**src/rtl/load_store_seq_if.sv**
```systemverilog
// load_store_seq_if
//   Command and datapath-control bundle between the main control unit and
//   the load/store/writeback sequencer.
//   master : control-unit side, drives start/op/is_byte and observes the
//            memory, MDR, writeback and status strobes.
//   slave  : sequencer side, the mirror image of master.
//   Signals:
//     start       command strobe
//     op          00 ALU_OUT writeback, 01 load, 10 store, 11 raw ALU writeback
//     is_byte     byte (lbu/sb) vs doubleword (ld/sd) access
//     mem_rd      memory read request
//     mem_wr      memory write strobe
//     mem_byte_en write byte lanes
//     mdr_load    load MEM_REG from memory data
//     wb_sel      writeback-mux select
//     reg_wr      register-file write enable
//     busy        sequencer not idle
//     done        last cycle of a command
interface load_store_seq_if;
  logic       start;
  logic [1:0] op;
  logic       is_byte;
  logic       mem_rd;
  logic       mem_wr;
  logic [7:0] mem_byte_en;
  logic       mdr_load;
  logic [1:0] wb_sel;
  logic       reg_wr;
  logic       busy;
  logic       done;

  modport master (
    output start, op, is_byte,
    input  mem_rd, mem_wr, mem_byte_en, mdr_load, wb_sel, reg_wr, busy, done
  );

  modport slave (
    input  start, op, is_byte,
    output mem_rd, mem_wr, mem_byte_en, mdr_load, wb_sel, reg_wr, busy, done
  );
endinterface

```
**src/rtl/load_store_seq.sv**
```systemverilog
// load_store_seq
//   Multicycle sequencer for the memory/writeback phase of one instruction.
//   A start pulse in IDLE captures op/is_byte and walks the command through
//   RD -> MDR -> WB (load), WB (ALU writeback) or WR (store).
//   Ports:
//     clk    system clock, rising edge
//     reset  synchronous, active-high
//     bus    load_store_seq_if.slave: command inputs and control strobes
//   Parameter:
//     MEM_LATENCY  cycles mem_rd is held before read data is valid (1..15)
module load_store_seq #(
  parameter int MEM_LATENCY = 2
) (
  input logic             clk,
  input logic             reset,
  load_store_seq_if.slave bus
);

  localparam logic [2:0] IDLE = 3'd0;
  localparam logic [2:0] RD   = 3'd1;
  localparam logic [2:0] MDR  = 3'd2;
  localparam logic [2:0] WB   = 3'd3;
  localparam logic [2:0] WR   = 3'd4;

  localparam logic [3:0] LAT_M1 = 4'(MEM_LATENCY - 1);

  logic [2:0] state;
  logic [3:0] cnt;
  logic [1:0] op_q;
  logic       byte_q;

  // Sequencing: commands are accepted only from IDLE, and op/is_byte are
  // latched at that moment so later input changes cannot disturb a command
  // already in flight. The read wait counter counts down to zero while RD
  // holds mem_rd high.
  always_ff @(posedge clk) begin
    if (reset) begin
      state  <= IDLE;
      cnt    <= 4'd0;
      op_q   <= 2'b00;
      byte_q <= 1'b0;
    end else begin
      case (state)
        IDLE: begin
          if (bus.start) begin
            op_q   <= bus.op;
            byte_q <= bus.is_byte;
            case (bus.op)
              2'b01: begin
                state <= RD;
                cnt   <= LAT_M1;
              end
              2'b10:   state <= WR;
              default: state <= WB;
            endcase
          end
        end
        RD: begin
          if (cnt == 4'd0) state <= MDR;
          else             cnt   <= cnt - 4'd1;
        end
        MDR:     state <= WB;
        WB:      state <= IDLE;
        WR:      state <= IDLE;
        default: state <= IDLE;
      endcase
    end
  end

  // Output decode: purely from state and the captured command, so nothing
  // on the command inputs can reach an output combinationally.
  always_comb begin
    bus.mem_rd      = 1'b0;
    bus.mem_wr      = 1'b0;
    bus.mem_byte_en = 8'h00;
    bus.mdr_load    = 1'b0;
    bus.wb_sel      = 2'b00;
    bus.reg_wr      = 1'b0;
    bus.done        = 1'b0;
    bus.busy        = (state != IDLE);
    case (state)
      RD:  bus.mem_rd   = 1'b1;
      MDR: bus.mdr_load = 1'b1;
      WB: begin
        bus.reg_wr = 1'b1;
        bus.done   = 1'b1;
        case (op_q)
          2'b11:   bus.wb_sel = 2'b01;
          2'b01:   bus.wb_sel = byte_q ? 2'b10 : 2'b11;
          default: bus.wb_sel = 2'b00;
        endcase
      end
      WR: begin
        bus.mem_wr      = 1'b1;
        bus.done        = 1'b1;
        bus.mem_byte_en = byte_q ? 8'h01 : 8'hFF;
      end
      default: ;
    endcase
  end

endmodule

```
**src/flat_wrapper.sv**
```systemverilog
// flat-port wrapper written by rule: the top's interface ports become plain ports
module load_store_seq_flat 
#(
  parameter int MEM_LATENCY = 2
)
  (clk, reset, bus_start, bus_op, bus_is_byte, bus_mem_rd, bus_mem_wr, bus_mem_byte_en, bus_mdr_load, bus_wb_sel, bus_reg_wr, bus_busy, bus_done);
  load_store_seq_if bus_i ();
  input logic clk;
  input logic reset;
  input wire logic [$bits(bus_i.start)-1:0] bus_start;
  input wire logic [$bits(bus_i.op)-1:0] bus_op;
  input wire logic [$bits(bus_i.is_byte)-1:0] bus_is_byte;
  output wire logic [$bits(bus_i.mem_rd)-1:0] bus_mem_rd;
  output wire logic [$bits(bus_i.mem_wr)-1:0] bus_mem_wr;
  output wire logic [$bits(bus_i.mem_byte_en)-1:0] bus_mem_byte_en;
  output wire logic [$bits(bus_i.mdr_load)-1:0] bus_mdr_load;
  output wire logic [$bits(bus_i.wb_sel)-1:0] bus_wb_sel;
  output wire logic [$bits(bus_i.reg_wr)-1:0] bus_reg_wr;
  output wire logic [$bits(bus_i.busy)-1:0] bus_busy;
  output wire logic [$bits(bus_i.done)-1:0] bus_done;
  assign bus_i.start = bus_start;
  assign bus_i.op = bus_op;
  assign bus_i.is_byte = bus_is_byte;
  assign bus_mem_rd = bus_i.mem_rd;
  assign bus_mem_wr = bus_i.mem_wr;
  assign bus_mem_byte_en = bus_i.mem_byte_en;
  assign bus_mdr_load = bus_i.mdr_load;
  assign bus_wb_sel = bus_i.wb_sel;
  assign bus_reg_wr = bus_i.reg_wr;
  assign bus_busy = bus_i.busy;
  assign bus_done = bus_i.done;
  load_store_seq #(.MEM_LATENCY(MEM_LATENCY)) u_core (.clk(clk), .reset(reset), .bus(bus_i));
endmodule
```
**config.mk**
```make
export PLATFORM = ihp-sg13g2
export DESIGN_NAME = load_store_seq_flat
export DESIGN_NICKNAME = d
export VERILOG_FILES = /design/src/rtl/load_store_seq_if.sv /design/src/rtl/load_store_seq.sv /design/src/flat_wrapper.sv
export SDC_FILE = /design/constraint.sdc
export NUM_CORES = 1
export LEC_CHECK = 0
export BUFFER_PORTS_ARGS = -buffer_cell sg13g2_buf_2
export CAP_MARGIN = 5
export CORE_AREA = 24 24 87 90
export DETAILED_ROUTE_END_ITERATION = 8
export DIE_AREA = 0 0 111 114
export SYNTH_ARGS = -nofsm -noshare
export SYNTH_HDL_FRONTEND = slang
export SYNTH_SLANG_ARGS = --single-unit
```
**constraint.sdc**
```tcl
create_clock -name clk -period 1.4 [get_ports clk]
set_input_delay 0.14 -clock clk [delete_from_list [all_inputs] [get_ports clk]]
set_output_delay 0.14 -clock clk [all_outputs]
set_load 0.02 [all_outputs]
```
==> impl_metrics.toml, run 1 <==
[status]
status = "complete, no violations"

[finish]
final_util = 0.355
final-instance-count-excl-fill = 108
areaGrowthSynthToFinish_pct = 20.7
nNetsFinal = 116
n_antenna_cell = 0
drive_above_1_share = 0.250

[floorplan]
std_cell_rows = 16
die_w_um = 111
start_util = 0.294
pin_count = 22
fp.dieH_um = 114
n_tap_cell = 0
core_um2 = 3800
die-area_um2 = 12700

[detailed_routing]
wl_mm = 2.30
drtIter0Drc = 33
ant_nets = 0
wl_per_cell_um = 21.3
vias_per_cell = 5.35
vias = 578
drc_errors = 0
first_pass_iters = 4

[yosys]
synth_top_area_share = 0.438
netlist_top_cells_area = "dfrbpq_1 44%, a21oi_1 6.5%, buf_1 5.2%, nand2_1 5.2%, nor2_1 4.5%"
netlist-cell-type-count = 21
postSynthAreaPerCell_um2 = 13.7
synthCells = 82
synth_commonest_cells = "10 x dfrbpq_1, 8 x a21oi_1, 8 x buf_1, 8 x inv_1, 8 x nand2_1"
yosysWarnings = 1
synthesis.area_um2 = 1120
ys_seq_elements = 10
seq_area_frac_synth = 0.438
synth_ff_type = "dfrbpq_1"
synth_top_area_cell = "dfrbpq_1"
post-synth-top-count-cell = "dfrbpq_1"

[clock_tree]
htree_levels = 1
cts_hold_buf = 0
ctsResizeCount = 0
clockBufferDepth = 2
cts_buffers = 3
path_clk_slew_ps = 60
root_buffer = "buf_2"
clk_latency_ps = 160
cts_setup_buffers = 0
tritoncts = "done"
cts.sinks = 10

[timing]
skew_ps = 0.450
min_period_ps = 1130
fin_crit_sh = 0.804
rsz0062_at_grt = "false"
timing.hold.ws_ps = 121
final.setup.worst_slack_ps = 274
fin_tns_setup_ps = 0
fmax_mhz = 888
worst_pin_slew_ps = 235
slew_headroom = 0.906
fanout_violations = 0
hold_violations = 0
drv_slew = 0
finalSetupViolCount = 0

[grt]
grt_busiest_layer = "Metal2"
grt_use_metal2 = 0.0671
metal3_usage = 0.0460
grt_usage = 0.0276
grt_first_pass_wirelength_mm = 3.72
use_metal4 = 0
grt_overflow = 0
grt_pass1_vias = 606
antenna_found_initial = 0
grt_max_degree = 9

[pwr]
p_sw_uw = 143
p_per_area_nw_per_um2 = 472
p_leak_uw = 0.157
internal_power_uw = 494
ir_worst_vdd_mv = 2.36
pwr-share-seq = 0.663
clock_power_share = 0.160
swShare = 0.224
p_comb_frac = 0.177

[setup_path]
r2r_cells = 4
start_kind = "flop"
crit_required_ps = 1260
endpoint_kind = "output port"
cp.arrival_ps = 990
crit_path_max_fanout = 7
crit_type = "reg2out"

[min_path]
min_path_type = "in2reg"
worstHoldPathCells = 2

[placed_design]
portBuffers = 21
place.gp.congestion = 0.560
dp_cells = 105
hpwl_mm = 1.96
pre_cts_ws_ps = 426

[flow_run]
max-cap-violations = 0
## worst max-delay path: stages, from the launching register on
cell and delay, ps:
dfrbpq_1 250, nor2_1 110, nand2_1 110, nor2_1 190, buf_2 160
## power by group through the flow
stage	registers [uW]	clock network (uW)	logic [uW]
finish	423	102	113
global route	424	117	130
CTS	422	107	114
detailed placement	429	0	114
global placement	427	0	112
floorplan	426	0	76.3
## layer usage
metal	up-vias	wire, um
Metal1	320	-
Metal2	247	1120
Metal3	11	1120
Metal4	0	59
Metal5	-	0
## flip-flops by register name (all words and copies together) (netlist names)
signal,count
u_core.cnt,4
u_core.state,3
u_core.op_q,2
u_core.byte_q,1
## placed cells by master (no fill, tap or decap)
master    instances
buf_2            24
dfrbpq_1         10
tiehi            10
inv_1             8
nand2_1           8
a21oi_1           8
nor2_1            7
nand2b_1          5
nand3_1           4
nor2b_1           4
o21ai_1           4
nor3_1            3
nor3_2            2
or2_1             2
a221oi_1          2
and2_1            1
or4_1             1
and4_2            1
and3_1            1
a22oi_1           1
and4_1            1
buf_1             1
## through the flow
step	instance area, um2	total power (uW)
3_3_place_gp	1320	540
2_1_floorplan	1180	502
5_1_grt	1350	671
4_1_cts	1350	644
6_report	1350	638
3_5_place_dp	1320	543
## cells by family after synthesis
| kind of cell | count (synthesis) | synth area share |
|---|---|---|
| buffers and inverters | 16 | 0.0908 |
| and+or+nand+nor | 40 | 0.332 |
| DFF | 10 | 0.438 |
| other | 1 | 0.00648 |
| AOI/OAI and AO/OA | 15 | 0.133 |
## worst paths after layout
path | from | slack (ps) | end
setup / recovery | u_core.state[1] | 270 | bus_mem_byte_en[6]
hold / removal | reset | 120 | u_core.cnt[2]
setup reg to reg | u_core.state[2] | 410 | u_core.cnt[2]
hold reg to reg | u_core.cnt[3] | 310 | u_core.cnt[3]
## final cells by class
class                   count  area (um2)
fillers                   263        2450
flip-flops and latches     10         490
tie cells                  10        72.6
multi-input cells          55         521
inverters                   8        43.5
clock buffers               3        27.2
repair buffers             22         198
No activity file was read; power rests on OpenSTA's default activity.
==> run 2, diff against run 1 <==
- clock period: 1.4 -> 1.1 ns (I/O delays scaled with it)
==> run 2 against run 1 <==
  * Via count grew 2.6%
  * Clock power rose by 27%
  * Register-to-register slack got worse by 260 ps
  * Critical path type unchanged
  * Critical endpoint is now bus_wb_sel[0]
==> impl_metrics.toml, run 2 (synthesized netlist as in run 1, its figures left out) <==
[status]
status = "complete, no violations"

[pwr]
clock_power_share = 0.157
p_leak_uw = 0.153
p_comb_frac = 0.189
pwr-share-seq = 0.654
internal_power_uw = 640
swShare = 0.226
p_per_area_nw_per_um2 = 594
ir_worst_vdd_mv = 4.36
p_sw_uw = 187

[clock_tree]
cts.sinks = 10
clk_latency_ps = 160
cts_buffers = 3
tritoncts = "done"
htree_levels = 1
clockBufferDepth = 2
root_buffer = "buf_2"
path_clk_slew_ps = 60

[setup_path]
cpMaxStageDelayCell = "dfrbpq_2"
start_kind = "flop"
crit_path_max_fanout = 6
path_cells = "inv_1 -> nor3_2 -> nand2_1 -> a21oi_1 -> buf_2"
crit_required_ps = 990
endpoint_kind = "output port"
slowest_delay_ps = 230
crit_type = "reg2out"
cp.arrival_ps = 880

[detailed_routing]
first_pass_iters = 4
vias = 593
wl_per_cell_um = 21.3
vias_per_cell = 5.34
ant_nets = 0
drtIter0Drc = 57
wl_mm = 2.36
drc_errors = 0

[flow_run]
max-cap-violations = 0

[grt]
grt_overflow = 0
grt_usage = 0.0264
grt_first_pass_wirelength_mm = 3.58
grt_pass1_vias = 578
grt_max_degree = 8
antenna_found_initial = 0

[timing]
worst_pin_slew_ps = 231
drv_slew = 0
fmax_mhz = 1010
fin_crit_sh = 0.900
final.setup.worst_slack_ps = 110
fanout_violations = 0
finalSetupViolCount = 0
slew_headroom = 0.908
skew_ps = 5.27
hold_violations = 0
min_period_ps = 990

[placed_design]
portBuffers = 21
pre_cts_ws_ps = 158
place.gp.congestion = 0.556
hpwl_mm = 1.94
dpl_cell_area_um2 = 1330

[floorplan]
die-area_um2 = 12700
pin_count = 22
die_w_um = 111
n_tap_cell = 0
start_util = 0.294
core_um2 = 3800
std_cell_rows = 16
fp.dieH_um = 114

[min_path]
min_path_type = "in2reg"

[finish]
fin_area_um2 = 1390
drive_above_1_share = 0.288
final_cell_mix = "24 x buf_2, 10 x tiehi, 8 x inv_1, 8 x a21oi_1, 8 x dfrbpq_1"
reg_top3 = "u_core.cnt: 4 flops, u_core.state: 3 flops, u_core.op_q: 2 flops"
nNetsFinal = 119
largest-register = "u_core.cnt"
largest_reg_flops = 4
n_antenna_cell = 0
areaGrowthSynthToFinish_pct = 24.3
final_common_cell = "buf_2"
## run 2: changes by cell type in the layout (fill, tap and decap cells not counted), sizes merged
cell	before	now
buf	25	28
## run 2: stage by stage
step	util	hold slack [ps]	total power (uW)	setup TNS, ps	cells
6_report	0.366	105	827	0	111
4_1_cts	0.360	102	822	0	109
3_5_place_dp	0.350	282	693	0	106
2_1_floorplan	-	213	639	0	91
5_1_grt	0.366	110	867	-1.36	111
3_3_place_gp	0.350	281	691	0	106
## run 2: power groups by stage
stage	clock network [uW]	logic, uW	registers (uW)
floorplan	0	97.1	542
global placement	0	146	545
detailed placement	0	147	546
CTS	135	149	538
global route	149	175	543
finish	130	156	541
## run 2: final cells by class
cell class	count	area (um2)
tie cells	10	72.6
multi-input cells	55	535
repair buffers	25	220
flip-flops and latches	10	494
fillers	264	2410
clock buffers	3	27.2
inverters	8	43.5
## run 2: critical path, delay by kind of cell, from the launching register on
kind	cells	cell delay, ps
and+or+nand+nor	2	240
AOI/OAI and AO/OA	1	70
buffers and inverters	2	180
DFF	1	230
## run 2: what timing repair did
item	CTS	global route
setup endpoints to repair	9	10
setup buffers	0	2
pin swaps	0	2
hold buffers	0	0
resized for setup	2	3
## run 2: routing by layer
layer / routed length [um] / GRT usage / part of all wire
Metal2: 1160 / 0.0621 / 0.49
Metal3: 1160 / 0.0455 / 0.49
Metal4: 43 / 0 / 0.018
Metal5: 0 / 0 / 0
## run 2: final timing paths
check	end	start	slack (ps)	cells after the start
worst min register to register	u_core.cnt[3]	u_core.cnt[3]	310	2
worst min-delay path	u_core.cnt[2]	reset	110	2
worst max register to register	u_core.cnt[2]	u_core.cnt[3]	150	4
worst max-delay path	bus_wb_sel[0]	u_core.state[0]	110	5
==> run 3, diff against run 2 <==
- RECOVER_POWER: unset -> 25
==> run 3 against run 2 <==
  * Sequential share of layout area about the same
  * First-iteration DRC count fell by 11%
  * Non-clock buffer count stayed put
  * Die area unchanged
  * Clock power about the same
  * Combinational power about the same
  * Largest cell class unchanged
  * Largest power group unchanged
==> impl_metrics.toml, run 3 (synthesized netlist as in run 1, its figures left out) <==
[timing]
worst_pin_slew_ps = 231
hold_violations = 0
drv_slew = 0
slew_headroom = 0.908
finalSetupViolCount = 0
fanout_violations = 0
fin_crit_sh = 0.900
min_period_ps = 990
skew_ps = 5.27
fmax_mhz = 1010
final.setup.worst_slack_ps = 110

[clock_tree]
clockBufferDepth = 2
path_clk_slew_ps = 60
cts.sinks = 10
clk_latency_ps = 160
root_buffer = "buf_2"
tritoncts = "done"
cts_buffers = 3
htree_levels = 1

[grt]
use_metal4 = 0
antenna_found_initial = 0
grt_busiest_layer = "Metal2"
grt_pass1_vias = 578
grt_use_metal2 = 0.0621
grt_first_pass_wirelength_mm = 3.58
metal3_usage = 0.0455
grt_max_degree = 8
grt_overflow = 0
grt_usage = 0.0264

[detailed_routing]
vias_per_cell = 5.34
metal2_length_mm = 1.16
drc_errors = 0
routed-wl-metal4_um = 43
first_pass_iters = 4
wl_mm = 2.36
vias = 593
wl_metal3_mm = 1.16
wl_per_cell_um = 21.2
ant_nets = 0
drtIter0Drc = 51

[pwr]
p_leak_uw = 0.153
total_power_uw = 826
p_per_area_nw_per_um2 = 594
ir_worst_vdd_mv = 4.36

[floorplan]
die-area_um2 = 12700
pin_count = 22
start_util = 0.294
core_um2 = 3800
die_w_um = 111
n_tap_cell = 0
fp.dieH_um = 114
std_cell_rows = 16

[setup_path]
crit_path_max_fanout = 6
endpoint_kind = "output port"
r2r-start = "u_core.cnt[3]"
cp.arrival_ps = 880
crit_type = "reg2out"
critical_path.startpoint = "u_core.state[0]"
r2r_cells = 4
crit_required_ps = 990
start_kind = "flop"

[placed_design]
place.gp.congestion = 0.556
portBuffers = 21
pre_cts_ws_ps = 158
hpwl_mm = 1.94

[finish]
drive_above_1_share = 0.279
nNetsFinal = 119
areaGrowthSynthToFinish_pct = 24.1
reg_top3 = "u_core.cnt: 4 flops, u_core.state: 3 flops, u_core.op_q: 2 flops"
final_common_cell = "buf_2"
final_cell_mix = "23 x buf_2, 10 x tiehi, 8 x inv_1, 8 x a21oi_1, 8 x dfrbpq_1"
final_util = 0.365
n_antenna_cell = 0
nFillCells = 265
largest-register = "u_core.cnt"
largest_reg_flops = 4

[status]
status = "complete, no violations"

[flow_run]
max-cap-violations = 0

[min_path]
min_path_type = "in2reg"
worstHoldStart = "reset"
worstHoldPathCells = 2
==> run 3: cell count changes in the layout (fill, tap and decap cells not counted) <==
| cell | previous run | this run |
|---|---|---|
| buf_1 | 4 | 5 |
| buf_2 | 24 | 23 |
==> run 3: repair_timing <==
item / 4_1_cts / 5_1_grt
pin swaps: 0 / 2
hold endpoints to repair: 0 / 0
hold buffers: 0 / 0
setup buffers: 0 / 2
setup endpoints to repair: 9 / 10
resized for setup: 2 / 3
==> run 3: power by group <==
group | switching, uW | internal [uW]
logic | 92.6 | 62.6
clock network | 75.4 | 54.3
registers | 18.7 | 522
total | 187 | 639
==> run 3: layer usage <==
| layer | share of wire | vias to the layer above |
|---|---|---|
| Metal1 | - | 323 |
| Metal2 | 0.49 | 266 |
| Metal3 | 0.49 | 4 |
| Metal4 | 0.018 | 0 |
| Metal5 | 0 | - |
==> run 3: cell type report <==
class | instances | area [um2] | share of cell area
tie cells | 10 | 72.6 | 0.0522
inverters | 8 | 43.5 | 0.0313
flip-flops and latches | 10 | 494 | 0.355
clock buffers | 3 | 27.2 | 0.0196
repair buffers | 25 | 218 | 0.157
multi-input cells | 55 | 535 | 0.385
==> run 3: path summary, 6_finish.rpt <==
path / slack (ps) / end
max: 110 / bus_wb_sel[0]
max reg2reg: 150 / u_core.cnt[2]
min: 110 / u_core.cnt[2]
min reg2reg: 310 / u_core.cnt[3]
==> run 3: critical path, cell delays in order (launching register included) <==
cell and delay [ps]:
dfrbpq_2 230, inv_1 70, nor3_2 140, nand2_1 100, a21oi_1 70, buf_2 110
==> run 3: stage by stage <==
step | hold WS [ps] | area (um2) | TNS (ps) | std cells
global placement | 281 | 1330 | 0 | 106
CTS | 102 | 1370 | 0 | 109
global route | 110 | 1390 | -1.36 | 111
floorplan | 213 | 1180 | 0 | 91
finish | 105 | 1390 | 0 | 111
detailed placement | 282 | 1330 | 0 | 106
